--- config.mk ---
export PLATFORM = asap7
export DESIGN_NAME = bus_arbiter_rr
export DESIGN_NICKNAME = d
export VERILOG_FILES = /design/src/rtl/bus_pkg.sv /design/src/rtl/rr_pick.sv /design/src/rtl/bus_arbiter_rr.sv
export SDC_FILE = /design/constraint.sdc
export NUM_CORES = 1
export LEC_CHECK = 0
export ABC_AREA = 1
export BUFFER_PORTS_ARGS = -buffer_cell BUFx4_ASAP7_75t_R
export CAP_MARGIN = 20
export CORE_ASPECT_RATIO = 1.2
export CORE_UTILIZATION = 55
export CORNER = WC
export DETAILED_ROUTE_END_ITERATION = 8
export PLACE_DENSITY = 0.88
export SETUP_SLACK_MARGIN = 5.0
export SYNTH_ARGS = -nofsm -noshare
export SYNTH_HDL_FRONTEND = slang
export SYNTH_SLANG_ARGS = --single-unit
--- constraint.sdc ---
# times in ps, capacitances in fF
create_clock -name clk -period 1607 [get_ports clk]
set_input_delay 80.35 -clock clk [delete_from_list [all_inputs] [get_ports clk]]
set_output_delay 80.35 -clock clk [all_outputs]
set_load 2 [all_outputs]
--- src/rtl/bus_pkg.sv ---
// Shared constants for the system-bus arbiter: requester slot map, default sizing, FSM encoding.
package bus_pkg;
   localparam int   NREQ       = 8;
   localparam int   IDXW       = 3;

   localparam int   BUS_ICACHE = 0;
   localparam int   BUS_DCACHE = 1;
   localparam int   BUS_DMA    = 2;

   localparam logic ST_IDLE    = 1'b0;
   localparam logic ST_OWNED   = 1'b1;
endpackage

--- src/rtl/rr_pick.sv ---
// Round-robin priority encoder: first set request strictly after 'last', wrapping modulo NREQ.
// Purely combinational; any=0 (winner meaningless) when nothing is requested.
module rr_pick #(
   parameter int NREQ = bus_pkg::NREQ,
   parameter int IDXW = bus_pkg::IDXW
) (
   input  logic [NREQ-1:0] req,
   input  logic [IDXW-1:0] last,
   output logic            any,
   output logic [IDXW-1:0] winner
);
   logic [IDXW-1:0]   w_start;
   logic [2*NREQ-1:0] w_dbl;
   logic [NREQ-1:0]   w_rot;
   logic [IDXW-1:0]   w_pos;
   logic [IDXW:0]     w_sum;

   always_comb begin
      w_start = (last == IDXW'(NREQ-1)) ? '0 : last + 1'b1;
      // rotate so bit 0 of w_rot is the highest-priority slot
      w_dbl   = {req, req} >> w_start;
      w_rot   = w_dbl[NREQ-1:0];
      w_pos   = '0;
      for (int i = NREQ-1; i >= 0; i--) begin
         if (w_rot[i]) w_pos = IDXW'(i);
      end
      w_sum   = {1'b0, w_pos} + {1'b0, w_start};
      if (w_sum >= (IDXW+1)'(NREQ)) w_sum = w_sum - (IDXW+1)'(NREQ);
      winner  = w_sum[IDXW-1:0];
      any     = |req;
   end
endmodule

--- src/rtl/bus_arbiter_rr.sv ---
// Round-robin system-bus arbiter: registered one-hot grant, held until the owner drops its request.
// Grant one cycle after request; one dead cycle between grants; optional preemption after MAX_BEATS beats.
module bus_arbiter_rr #(
   parameter int NREQ      = bus_pkg::NREQ,
   parameter int IDXW      = bus_pkg::IDXW,
   parameter int MAX_BEATS = 0
) (
   input  logic            clk,
   input  logic            Nrst,
   input  logic [NREQ-1:0] bus_req,
   input  logic            bus_ready,
   output logic [NREQ-1:0] bus_ack,
   output logic [IDXW-1:0] bus_owner,
   output logic            bus_busy
);
   import bus_pkg::*;

   localparam logic [15:0] BEAT_SAT = (MAX_BEATS == 0) ? 16'hFFFF : 16'(MAX_BEATS);

   logic            r_state;
   logic            w_state_nxt;
   logic [NREQ-1:0] r_ack;
   logic [NREQ-1:0] w_ack_nxt;
   logic [IDXW-1:0] r_owner;
   logic [IDXW-1:0] w_owner_nxt;
   logic [IDXW-1:0] r_last;
   logic [IDXW-1:0] w_last_nxt;
   logic            r_busy;
   logic            w_busy_nxt;
   logic [15:0]     r_beats;
   logic [15:0]     w_beats_nxt;

   logic            w_any;
   logic [IDXW-1:0] w_winner;
   logic            w_others;
   logic            w_release;
   logic            w_preempt;

   rr_pick #(
      .NREQ (NREQ),
      .IDXW (IDXW)
   ) u_pick (
      .req    (bus_req),
      .last   (r_last),
      .any    (w_any),
      .winner (w_winner)
   );

   assign w_others  = |(bus_req & ~r_ack);
   assign w_release = ~bus_req[r_owner];
   assign w_preempt = (MAX_BEATS != 0) && (r_beats == BEAT_SAT) && w_others;

   always_comb begin
      w_state_nxt = r_state;
      case (r_state)
         ST_IDLE:  if (w_any) w_state_nxt = ST_OWNED;
         ST_OWNED: if (w_release || w_preempt) w_state_nxt = ST_IDLE;
      endcase
   end

   // Release and preemption both return to IDLE; arbitration waits for the next edge (dead cycle).
   always_comb begin
      w_ack_nxt   = r_ack;
      w_busy_nxt  = r_busy;
      w_owner_nxt = r_owner;
      w_last_nxt  = r_last;
      w_beats_nxt = r_beats;
      if (r_state == ST_IDLE) begin
         if (w_any) begin
            w_ack_nxt   = {{(NREQ-1){1'b0}}, 1'b1} << w_winner;
            w_owner_nxt = w_winner;
            w_busy_nxt  = 1'b1;
            w_beats_nxt = '0;
         end
      end else if (w_release || w_preempt) begin
         w_ack_nxt  = '0;
         w_busy_nxt = 1'b0;
         w_last_nxt = r_owner;
      end else if (bus_ready && (r_beats != BEAT_SAT)) begin
         w_beats_nxt = r_beats + 16'd1;
      end
   end

   always_ff @(posedge clk or negedge Nrst) begin
      if (!Nrst) begin
         r_state <= ST_IDLE;
         r_ack   <= '0;
         r_busy  <= 1'b0;
         r_owner <= '0;
         r_last  <= IDXW'(NREQ-1);
         r_beats <= '0;
      end else begin
         r_state <= w_state_nxt;
         r_ack   <= w_ack_nxt;
         r_busy  <= w_busy_nxt;
         r_owner <= w_owner_nxt;
         r_last  <= w_last_nxt;
         r_beats <= w_beats_nxt;
      end
   end

   assign bus_ack   = r_ack;
   assign bus_owner = r_owner;
   assign bus_busy  = r_busy;

   a_ack_onehot0: assert property (@(posedge clk) disable iff (!Nrst) $onehot0(r_ack));
endmodule

# Word level (Yosys, flattened, before mapping)

Cells that the tools add are included.

Logic and storage cells: 42
Output and inout port bits: 12
Bits of input ports: 11
Flip-flop bits (word level): 16

Equal/unequal tests: 2
Magnitude comparators: 2
Bitwise gates (word level): 2
Shifts and indexed selects: 2
Reduce and logical (&&, ||, !) cells: 5
Add/subtract/negate cells: 3
Muxes and demuxes: 21

Operators with widths:

| kind                | count |
|---|---|
| $mux 3              | 10 |
| $mux 8              | 3 |
| $shr 16x3->8        | 1 |
| $reduce_or 8->1     | 1 |
| $shl 1x3->8 const A | 1 |
| $mux 1              | 6 |
| $reduce_and 2->1    | 3 |
| $add 3x3->4         | 1 |
| $ge 4x4->1 const B  | 1 |
| $lt 3x4->1 const B  | 1 |
| $add 3x1->3 const B | 1 |
| $bmux 1 s3          | 1 |
| $eq 3x3->1 const B  | 1 |
| $sub 3x1->3 const B | 1 |
| $ne 2x2->1 const B  | 1 |
| $not 1->1           | 2 |
| $pmux 1 s2          | 1 |
| $reduce_bool 2->1   | 1 |

# Depth between registers and ports, before layout

Gate-level depths: netlist of run 1.

Depth in word-level cells: 17
Mapped depth: 17
Gate-level depth less buffers: 16

# Cells and area by module

Synthesis of run 1 repeated with hierarchy kept, for this count alone.

Cells, all modules: 248
Area, all modules: 28.139 µm²

Modules (own cells, without submodules):

| module         | times used | cells an instance | sequential area each (µm²) | area an instance (µm²) |
|---|---|---|---|---|
| bus_arbiter_rr | 1          | 113               | 6.065                      | 14.390 |
| rr_pick        | 1          | 135               | 0.000                      | 13.749 |

# Worst setup path after synthesis of run 1

OpenSTA, ideal clock, no wires.

Path type: flip-flop to flip-flop
Start: register r_last[1]
End: register r_owner[2] (netlist: bus_owner[2])
Arrival: 635.1 ps
Setup slack: 937.5 ps
Clock period less this slack: 669.5 ps
Data required time: 1572.7 ps
Buffers on the path: 1
Library setup time: 34.3 ps
Cell stages (with the launch flop): 16
Cell sequence: DFFASRHQNx1 XOR2x2 BUFx12f OAI21x1 NAND2x2 NOR2x1 AOI21x1 NAND2x1 OAI21x1 NAND2x2 FAx1 XOR2x2 NOR2x1 NOR2x2 NAND2x1 OA21x2

Word-level cells in the longest chain between the ends: 14
Elaborated cells between the ends (all ways): 16
Classes of those cells: add/sub (3); order compare (1); eq/ne (1); shift (1); mux (10)

RTL lines:

| item                                      | line                 | RTL |
|---|---|---|
| from (decl)                               | bus_arbiter_rr.sv:26 | `logic [IDXW-1:0] r_last;` |
| from (signal assigned)                    | bus_arbiter_rr.sv:90 | `r_last <= IDXW'(NREQ-1);` |
| from (signal assigned)                    | bus_arbiter_rr.sv:97 | `r_last <= w_last_nxt;` |
| $add 3x1->3 or $eq 3x3->1 (tied branches) | rr_pick.sv:19        | `w_start = (last == IDXW'(NREQ-1)) ? '0 : last + 1'b1;` |
| $mux 3 (*)                                | rr_pick.sv:19        |  |
| $shr 16x3->8                              | rr_pick.sv:21        | `w_dbl = {req, req} >> w_start;` |
| $mux 3 (8 in a row)                       | rr_pick.sv:25        | `if (w_rot[i]) w_pos = IDXW'(i);` |
| $add 3x3->4 (*)                           | rr_pick.sv:27        | `w_sum = {1'b0, w_pos} + {1'b0, w_start};` |
| $ge 4x4->1 or $sub 3x1->3 (tied branches) | rr_pick.sv:28        | `if (w_sum >= (IDXW+1)'(NREQ)) w_sum = w_sum - (IDXW+1)'(NREQ);` |
| $mux 3 (*)                                | rr_pick.sv:28        |  |
| to (signal assigned)                      | bus_arbiter_rr.sv:96 | `r_owner <= w_owner_nxt;` |
| to (decl)                                 | bus_arbiter_rr.sv:24 | `logic [IDXW-1:0] r_owner;` |

Mark *: on every way between the ends. The rest lies on a longest branch, timed or not.
A chain may end at the register's enable or synchronous reset.

# Worst setup path after layout of run 1

Start: register r_last[0]
End: register r_owner[2] (netlist: bus_owner[2])

Same word-level chain as after synthesis.

==> reports/qor.yml, run 1 <==
finish:
  num-nets-final: 270
  num_antenna_cells: 0
  syn_to_final_growth_pct: 13.2
  drive_above_1_share_pct: 24.9
synth:
  synth_cell_types: 29
  avgSynthCellArea_um2: 0.123
  yosys.area.top_type: "DFFASRHQNx1"
  synth_area_leaders: "DFFASRHQNx1, OAI21x1, NOR2x1, AOI21x1, NAND2x1"
  syn_inst: 222
  syn-cell-area_um2: 27.2
  yosys_warnings: 1
  yosysSeqAreaShare_pct: 22.3
  synthArstFlopShare_pct: 100
  ys.flop_type: "DFFASRHQNx1"
  synth_seq_cells: 16
  yosysTopAreaCellShare_pct: 22.3
detailed_routing:
  drt_iter0_markers: 15
  route.m3.wl_um: 229
  wl_per_cell_um: 1.38
  viasPerCell: 6.06
  wl_m4_um: 38
  vias: 1896
  drt_pass1_iterations: 2
  drtAntennaViolNets: 0
  wl_um: 431
  drcViolationCount: 0
  wl_m2_um: 152
timing:
  fmax_mhz: 1210
  finalCriticalPeriod_ps: 823
  drv_slew: 0
  slew_headroom_pct: 31.7
  worst_slack_ps: 784
  finalSetupTns_ps: 0
  fin_skew_ps: 5.77
  setup_viol: 0
  hold_violations: 0
  post-route-period-util_pct: 51.2
  worstMarginPinSlew_ps: 218
  rsz0062_at_grt: "no"
clock_tree:
  clk_pin_slew_ps: 44
  cts_tree: "done"
  numCtsBuffers: 3
  postCtsSetupRepairBufs: 0
  root_buffer: "BUFx2"
  cts_buffer_depth: 2
  cts_hold_buffers: 0
  cts_resized: 0
  clock_latency_ps: 65
  cts.sinks: 16
  cts_max_level: 1
setup_path:
  slowest_stage: "XNOR2x2"
  ff2ff_setup_slack_ps: 784
  critPathCaptureType: "flop"
  worstPathCellList: "BUFx2 > XNOR2x2 > NAND2x1 > AND3x1 > AOI21x1 > INVx1 > OAI21x1 > NAND3x2 > FAx1 > XOR2x2 > AND2x2 > NOR2x2 > NAND2x1 > OA21x2"
  cp_common_cell: "NAND2x1"
  crit_required_ps: 1649
  crit_fanout: 21
  crit_family: "simple AND/OR/NAND/NOR gates"
  r2r-end: "bus_owner[2]"
  crit_type: "reg2reg"
  arrival_ps: 865
  start_kind: "flop"
  path_buf_inv: 2
  critical-path-max-stage-delay_ps: 140
  regToRegStartpoint: "r_last[0]"
  rr_worst_depth: 14
die:
  pin_count: 23
  start_util_pct: 56.5
  die_h_um: 9.70
  die-area_um2: 81.7
  core_region_area_um2: 48.2
  row_count: 28
  die_w_um: 8.42
global_routing:
  grt_util_all_layers_pct: 6.93
  grt.overflow.total: 0
  grt_pass1_wl_um: 748
  grt_max_degree: 22
  first_global_vias: 1836
place:
  dp_hpwl_um: 360
  dpl_worst_slack_ps: 789
  portBuffers: 21
  routabilityCongestion: 0.518
worst_hold_path:
  holdCritPathClass: "in2async"
run_status:
  status: "completed"
job:
  cap_violations: 0
[state kept, by name, indices dropped and copies added, names as in the netlist]
signal,flops
r_state,1
r_last,3
bus_ack,8
bus_owner,3
bus_busy,1
[placed cells by master (no fill, tap or decap), drive strengths merged]
cell type  count
NAND2         31
AND2           7
OR5            1
DFFASRHQN     16
NOR2          46
OR2            1
XNOR2          2
AOI21         21
INV           26
OA21           9
FA             1
OAI21         32
NAND3          2
BUF           26
XOR2           3
OR4            1
AND3           7
AO21           9
TIEHI         16
[layout make-up]
| type | instances | area, um2 |
|---|---|---|
| well taps | 56 | 1.63 |
| inverters | 26 | 1.31 |
| multi-input cells | 173 | 18.5 |
| clock buffers | 4 | 0.394 |
| repair buffers | 22 | 2.22 |
| fillers | 245 | 17.4 |
| tie cells | 16 | 0.700 |
| flip-flops and latches | 16 | 6.07 |
[synth_stat cells (2+ instances only)]
master	instances
NOR2x2	5
XOR2x2	3
INVx1	23
INVx2	2
XNOR2x2	2
BUFx12f	3
AOI21x1	21
NAND2x1	25
AND2x2	5
OAI21x1	32
AO21x1	9
AND2x4	2
OA21x2	9
NOR2x1	41
DFFASRHQNx1	16
AND3x1	6
NAND2x2	6
[cell families after synthesis]
kind of cell	Yosys count	synth area share [%]
AND/OR/NAND/NOR	96	35.3
flip-flops	16	22.3
other	1	0.161
adder cells (fa/ha/maj)	1	0.750
buffers and inverters	32	9.59
AO/OA/AOI/OAI	71	29.0
XOR/XNOR	5	2.95
[metrics by stage]
step | hold WS [ps] | cell area [um2] | util, % | instances
after global routing | 12.4 | 30.8 | 64.0 | 313
after detailed placement | 94.1 | 30.4 | 63.1 | 309
after floorplan | 37.5 | 27.9 | - | 237
final | 15.8 | 30.8 | 64.0 | 313
after global placement | 93.6 | 30.4 | 63.1 | 309
after CTS | 14.7 | 30.8 | 64.0 | 313
[metal layers]
layer  vias up  GRT usage, %  share of wire [%]
M7           -             0                  0
M6           0             0                  0
M5           0          1.59                2.8
M4          13          2.14                8.8
M3          88          14.9                 53
M2        1027          14.8                 35
M1         768             -                  -
[worst max-delay path by stage]
stage	end	slack [ps]	from	cells after the start
after floorplan	bus_owner[2]	938	r_last[1]	15
after global placement	bus_owner[2]	792	r_last[0]	14
after detailed placement	bus_owner[2]	789	r_last[0]	14
after CTS	bus_owner[2]	786	r_last[0]	14
after global routing	bus_owner[2]	752	r_last[0]	14
final	bus_owner[2]	784	r_last[0]	14
Power of run 1 is left out: the tool's default activity adds up to more than one toggle a clock period on the data nets, which glitch-free logic cannot reach.
==> inputs of run 2 (changes only) <==
--- a/config.mk
+++ b/config.mk
@@ -5,14 +5,14 @@
 export SDC_FILE = /design/constraint.sdc
 export NUM_CORES = 1
 export LEC_CHECK = 0
-export ABC_AREA = 1
+export ABC_AREA = 0
 export BUFFER_PORTS_ARGS = -buffer_cell BUFx4_ASAP7_75t_R
 export CAP_MARGIN = 20
 export CORE_ASPECT_RATIO = 1.2
-export CORE_UTILIZATION = 55
+export CORE_UTILIZATION = 53
 export CORNER = WC
 export DETAILED_ROUTE_END_ITERATION = 8
-export PLACE_DENSITY = 0.88
+export PLACE_DENSITY = 0.89
 export SETUP_SLACK_MARGIN = 5.0
 export SYNTH_ARGS = -nofsm -noshare
 export SYNTH_HDL_FRONTEND = slang
==> constraint.sdc (replaced) <==
# times in ps, capacitances in fF
create_clock -name clk -period 670 [get_ports clk]
set_input_delay 33.5 -clock clk [delete_from_list [all_inputs] [get_ports clk]]
set_output_delay 33.5 -clock clk [all_outputs]
set_load 2 [all_outputs]
==> run 2 against run 1 <==
Compared with the run above:
- the flow now finishes with violations (negative setup slack)
- via count increased by 20%
- first-iteration DRC count increased to 5.7 times the previous value
- global-route usage increased by 1.6 points
- critical path type unchanged
- largest cell class unchanged
==> reports/qor.yml, run 2 <==
timing:
  finalSetupTns_ps: -494  # -494 ps
  setup_viol: 9  # +9
  worstMarginPinSlew_ps: 143  # -75.9 ps
  holdWs_ps: 25.8  # +10.0 ps
  finalCriticalPeriod_ps: 731  # -92.7 ps
  worst_slack_ps: -60.5  # -844 ps
  hold_violations: 0  # unchanged
  slew_headroom_pct: 55.5  # +24 points
  fin_skew_ps: 5.63  # -0.139 ps
  drv_slew: 0  # unchanged
  fmax_mhz: 1370  # +13%
  post-route-period-util_pct: 109  # +58 points
  rsz0062_at_grt: "yes"
detailed_routing:
  wl_m4_um: 49  # +29%
  vias: 2268  # +20%
  viasPerCell: 6.73  # +11%
  wl_um: 556  # +29%
  drt_pass1_iterations: 4  # +2
  wl_per_cell_um: 1.65  # +20%
  route.m3.wl_um: 321  # +40%
  highest_layer: "M5"
  drt_iter0_markers: 86  # +71
  drtAntennaViolNets: 0  # unchanged
  drcViolationCount: 0  # unchanged
  wl_m2_um: 175  # +15%
place:
  dp_hpwl_um: 446  # +24%
  dpl_worst_slack_ps: -50.1  # -839 ps
  portBuffers: 21  # unchanged
  post_dp_cell_area_um2: 31.8  # +4.6%
  routabilityCongestion: 0.535  # +3.3%
run_status:
  violations: "negative setup slack"
  status: "finished with violations"
setup_path:
  crit_start: "r_last[1]"
  crit_required_ps: 710  # -939 ps
  slowest_stage: "DFFASRHQNx1"
  regToRegStartpoint: "r_last[1]"
  crit_family: "compound AO/OA/AOI/OAI gates"
  start_kind: "flop"
  crit_fanout: 7  # -67%
  worstPathCellList: "BUFx3 > OR2x2 > OA211x2 > OR3x1 > AO22x2 > AO22x2 > AO221x1 > FAx1 > XNOR2x2 > OR2x2 > OR3x1 > NAND2x1 > AO32x1"
  critPathCaptureType: "flop"
  arrival_ps: 771  # -95 ps
  path_buf_inv: 1  # -1
  crit_type: "reg2reg"
  critical-path-max-stage-delay_ps: 113  # -27 ps
finish:
  num_antenna_cells: 0  # unchanged
  syn_to_final_growth_pct: 31.0
  largest_reg_flops: 8  # unchanged
  multiInputGateArea_um2: 16.7  # -9.6%
  num-nets-final: 296  # +9.6%
  fin_area_um2: 33.3  # +8.1%
  fillers: 203  # -17%
  final_common_cell: "BUFx2"
  layout_common_cells: "BUFx2, INVx1, OA211x2"
  register_area_um2: 6.07  # unchanged
  drive_above_1_share_pct: 49.8  # +25 points
synth:
  synth_xor_area_share_pct: 2.52  # -0.42 points
  synthAdderAreaFrac_pct: 0.803  # +0.053 points
  ys.flop_type: "DFFASRHQNx1"
  syn_inst: 203  # -8.6%
  synthArstFlopShare_pct: 100  # unchanged
  synth_simple_gate_area_share_pct: 25.6  # -9.6 points
  synth_compound_area_share_pct: 36.7  # +7.7 points
  synth_area_leaders: "DFFASRHQNx1, OA211x2, AO211x2, NAND2x1, OR5x1"
  synth_cell_types: 32  # +10%
  synthTopCellsByCount: "INVx1, OA211x2, DFFASRHQNx1"
  yosys_warnings: 1  # unchanged
  yosys.area.top_type: "DFFASRHQNx1"
  avgSynthCellArea_um2: 0.125  # +2.2%
  synth_seq_cells: 16  # unchanged
  yosysTopAreaCellShare_pct: 23.9  # +1.6 points
  syn-cell-area_um2: 25.4  # -6.6%
  yosysSeqAreaShare_pct: 23.9  # +1.6 points
  synthMostInstantiatedCell: "INVx1"
  synth_comb_area_leader: "compound AO/OA/AOI/OAI gates"
die:
  die-area_um2: 79.8  # -2.4%
  start_util_pct: 55.7  # -0.83 points
  core_region_area_um2: 45.7  # -5.2%
  pin_count: 23  # unchanged
  die_h_um: 9.59  # -1.2%
  die_w_um: 8.32  # -1.2%
  row_count: 27  # -3.6%
clock_tree:
  numCtsBuffers: 3  # unchanged
  cts_max_level: 1  # unchanged
  cts_tree: "done"
  root_buffer: "BUFx2"
  cts.sinks: 16  # unchanged
  clk_pin_slew_ps: 45  # about the same
  clock_latency_ps: 66  # about the same
  cts_buffer_depth: 2  # unchanged
global_routing:
  grt.overflow.total: 0  # unchanged
  grt_util_all_layers_pct: 8.58  # +1.6 points
  grt_max_degree: 17  # -23%
  first_global_vias: 2117  # +15%
  grt_pass1_wl_um: 888  # +19%
job:
  cap_violations: 0  # unchanged
worst_hold_path:
  holdCritPathClass: "in2async"
==> run 2: cell count changes in the layout (fill, tap and decap cells not counted), moves of 8 or more <==
cell / delta
AOI21x1: -20
OA211x2: +22
AO32x1: +8
NOR2x1: -32
NAND2x1: -10
OR3x1: +8
OAI21x1: -30
OR5x1: +10
OR2x2: +10
AO211x2: +9
BUFx2: +46
==> run 2: metal layers <==
| metal | track usage, % | vias to the layer above |
|---|---|---|
| M7 | 0 | - |
| M6 | 0 | 0 |
| M5 | 1.33 | 0 |
| M4 | 1.90 | 10 |
| M3 | 20.7 | 147 |
| M2 | 17.0 | 1209 |
| M1 | - | 902 |
==> run 2: cells by family (layout without fill, tap and decap cells) <==
| group | count (synthesis) | after routing |
|---|---|---|
| AO/OA/AOI/OAI | 69 | 69 |
| AND/OR/NAND/NOR | 69 | 69 |
| buffers and inverters | 43 | 108 |
| flip-flops | 16 | 16 |
| XOR/XNOR | 4 | 4 |
| adder cells (fa/ha/maj) | 1 | 1 |
| other | 1 | 16 |
==> run 2: area by class of cell <==
cell class                 instances  share of cell area, %
multi-input combinational        143                   50.2
timing repair buffer              78                   20.1
clock buffer                       4                   1.18
tap                               54                   4.73
sequential                        16                   18.2
tie                               16                   2.10
inverter                          26                   3.55
==> run 2: worst min-delay path, stage by stage <==
cell   delay [ps]
BUFx2          20
BUFx4          31
BUFx2          62
==> run 2: final timing paths <==
kind	endpoint	slack, ps	cells after the start
max in group asynchronous	r_last[2]	577	3
max	bus_ack[2]	-61	13
min in group clk	bus_owner[2]	83	4
min	bus_owner[2]	26	3
min reg2reg	bus_busy	84	1
max reg2reg	bus_ack[2]	-61	13
==> run 2: what timing repair did <==
action                                  in CTS  in global routing
endpoints found under the setup margin       9                 10
setup buffers                                1                  8
cloned                                       0                  1
hold buffers                                 2                  0
resized for setup                            2                  8
endpoints found under the hold margin       16                  0
pin swaps                                    0                  9
==> run 2: per-stage QoR <==
stage	cells	util, %
6_report	337	72.9
4_1_cts	328	71.1
5_1_grt	337	72.9
3_3_place_gp	321	69.7
3_5_place_dp	321	69.7
2_1_floorplan	218	-
Power of run 2 is left out for the same reason.
==> inputs of run 3 (changes only) <==
--- a/config.mk
+++ b/config.mk
@@ -9,10 +9,11 @@
 export BUFFER_PORTS_ARGS = -buffer_cell BUFx4_ASAP7_75t_R
 export CAP_MARGIN = 20
 export CORE_ASPECT_RATIO = 1.2
-export CORE_UTILIZATION = 53
+export CORE_UTILIZATION = 55
 export CORNER = WC
+export CTS_BUF_LIST = BUFx2_ASAP7_75t_R BUFx4_ASAP7_75t_R BUFx8_ASAP7_75t_R
 export DETAILED_ROUTE_END_ITERATION = 8
-export PLACE_DENSITY = 0.89
+export PLACE_DENSITY = 0.91
 export SETUP_SLACK_MARGIN = 5.0
 export SYNTH_ARGS = -nofsm -noshare
 export SYNTH_HDL_FRONTEND = slang
==> run 3 against run 2 <==
Compared with the run above:
- the run still ends with negative setup slack unresolved
- first-iteration DRC count increased by 2.3%
- critical path type unchanged
- via count is 0.66% lower
- sequential share of layout area up 0.17 points
- worst hold slack got worse by 1.4 ps
- non-clock buffer count down 5
- register-to-register slack gained 4 ps
- global-route usage increased by 0.42 points
==> reports/qor.yml, run 3 (synthesis gave the netlist of run 2 again) <==
run_status:
  status: "finished with violations"
  violations: "negative setup slack"
clock_tree:
  root_buffer: "BUFx2"
  cts_tree: "done"
  clk_pin_slew_ps: 44  # about the same
  numCtsBuffers: 3  # unchanged
  clock_latency_ps: 66  # about the same
  cts_buffer_depth: 2  # unchanged
  cts.sinks: 16  # unchanged
  cts_max_level: 1  # unchanged
detailed_routing:
  vias: 2253  # -0.66%
  drt_iter0_markers: 88  # +2.3%
  drt_pass1_iterations: 2  # -2
  drcViolationCount: 0  # unchanged
  wl_um: 550  # -1.1%
  viasPerCell: 6.79  # +0.83%
  wl_per_cell_um: 1.66  # +0.41%
  drtAntennaViolNets: 0  # unchanged
finish:
  layout_common_cells: "BUFx2, INVx1, OA211x2"
  layout.cells.non_filler: 332  # -1.5%
  num_antenna_cells: 0  # unchanged
  largest_reg_flops: 8  # unchanged
  fin_area_um2: 33.0  # -0.92%
  drive_above_1_share_pct: 49.3  # -0.54 points
  register_area_um2: 6.07  # unchanged
  final_common_cell: "BUFx2"
  final_util_pct: 73.5  # +0.60 points
  fillers: 202  # -0.49%
  multiInputGateArea_um2: 16.8  # +0.35%
  syn_to_final_growth_pct: 29.8
  num-nets-final: 291  # -1.7%
setup_path:
  ff2ff_setup_slack_ps: -57  # +4 ps
  crit_type: "reg2reg"
  rr_worst_depth: 13  # unchanged
  crit_fanout: 13  # +6
  r2r-end: "bus_ack[2]"
  start_kind: "flop"
  crit_required_ps: 708  # -3 ps
  crit_start: "r_last[1]"
  crit_end: "bus_ack[2]"
  regToRegStartpoint: "r_last[1]"
  critPathCaptureType: "flop"
  arrival_ps: 764  # -7 ps
job:
  cap_violations: 0  # unchanged
timing:
  rsz0062_at_grt: "yes"
  slew_headroom_pct: 56.4  # +0.95 points
  fmax_mhz: 1380  # +0.53%
  finalCriticalPeriod_ps: 727  # -3.88 ps
  fin_skew_ps: 5.84  # +0.209 ps
  drv_slew: 0  # unchanged
  hold_violations: 0  # unchanged
  worstMarginPinSlew_ps: 139  # -3.05 ps
  post-route-period-util_pct: 108  # -0.58 points
  setup_viol: 9  # unchanged
  worst_slack_ps: -56.6  # +3.88 ps
global_routing:
  grt_util_all_layers_pct: 9.00  # +0.42 points
  grt.overflow.total: 0  # unchanged
  grt_pass1_wl_um: 912  # +2.7%
  grt_max_degree: 17  # unchanged
  first_global_vias: 2084  # -1.6%
place:
  post_dp_cell_area_um2: 32.2  # +1.1%
  dp_cells: 325  # +1.2%
  dp_hpwl_um: 462  # +3.6%
  routabilityCongestion: 0.532  # -0.60%
  portBuffers: 21  # unchanged
die:
  die_w_um: 8.21  # -1.4%
  start_util_pct: 56.6  # +0.98 points
  die_h_um: 9.45  # -1.5%
  pin_count: 23  # unchanged
  row_count: 27  # unchanged
  core_region_area_um2: 44.9  # -1.7%
  die-area_um2: 77.5  # -2.8%
worst_hold_path:
  holdCritPathClass: "in2async"
==> run 3: layout make-up <==
cell class / count / area share, %
inverter: 26 / 3.58
multi-input combinational: 143 / 50.8
tap: 54 / 4.77
clock buffer: 4 / 1.19
sequential: 16 / 18.4
tie: 16 / 2.12
timing repair buffer: 73 / 19.1
==> run 3: stage by stage <==
step           setup TNS (ps)  hold slack (ps)  worst slack [ps]
2_1_floorplan            -782            -9.34             -93.7
6_report                 -448             24.4             -56.6
3_3_place_gp             -263             47.3             -33.8
4_1_cts                  -414             26.5             -53.5
3_5_place_dp             -402             47.3             -51.5
5_1_grt                  -583             26.2             -72.4
==> run 3: critical path, stage by stage (launching register included) <==
cell and delay, ps:
DFFASRHQNx1 102, BUFx6f 44, OR2x2 40, OA211x2 64, OR3x1 45, AO22x2 43, AO22x2 42, AO221x1 54
FAx1 40, XNOR2x2 66, OR2x2 38, OR3x1 45, NAND2x1 28, AO32x1 43
==> run 3: what timing repair did <==
action | 4_1_cts | 5_1_grt
hold buffers | 2 | 0
resized for setup | 2 | 2
setup endpoints to repair | 9 | 9
setup buffers | 1 | 0
cloned | 0 | 0
hold endpoints to repair | 16 | 0
==> run 3: layer usage <==
| metal | share of wire, % | vias to the layer above | global-route usage, % | wire [um] |
|---|---|---|---|---|
| M2 | 30 | 1208 | 16.9 | 167 |
| M6 | 0 | 0 | 0 | 0 |
| M7 | 0 | - | 0 | 0 |
| M4 | 7.5 | 12 | 1.82 | 41 |
| M5 | 2.0 | 0 | 1.91 | 11 |
| M1 | - | 892 | - | - |
| M3 | 60 | 141 | 22.2 | 329 |
==> run 3: worst min path at each step <==
| stage | slack, ps | end | cells past startpoint | start |
|---|---|---|---|---|
| after floorplan | -9 | r_last[0] | 0 | Nrst |
| after global placement | 47 | bus_owner[1] | 1 | Nrst |
| after detailed placement | 47 | bus_owner[1] | 1 | Nrst |
| after CTS | 27 | bus_owner[1] | 3 | Nrst |
| after global routing | 26 | bus_owner[1] | 3 | Nrst |
| final | 24 | bus_owner[1] | 3 | Nrst |
Power of run 3 is left out for the same reason.
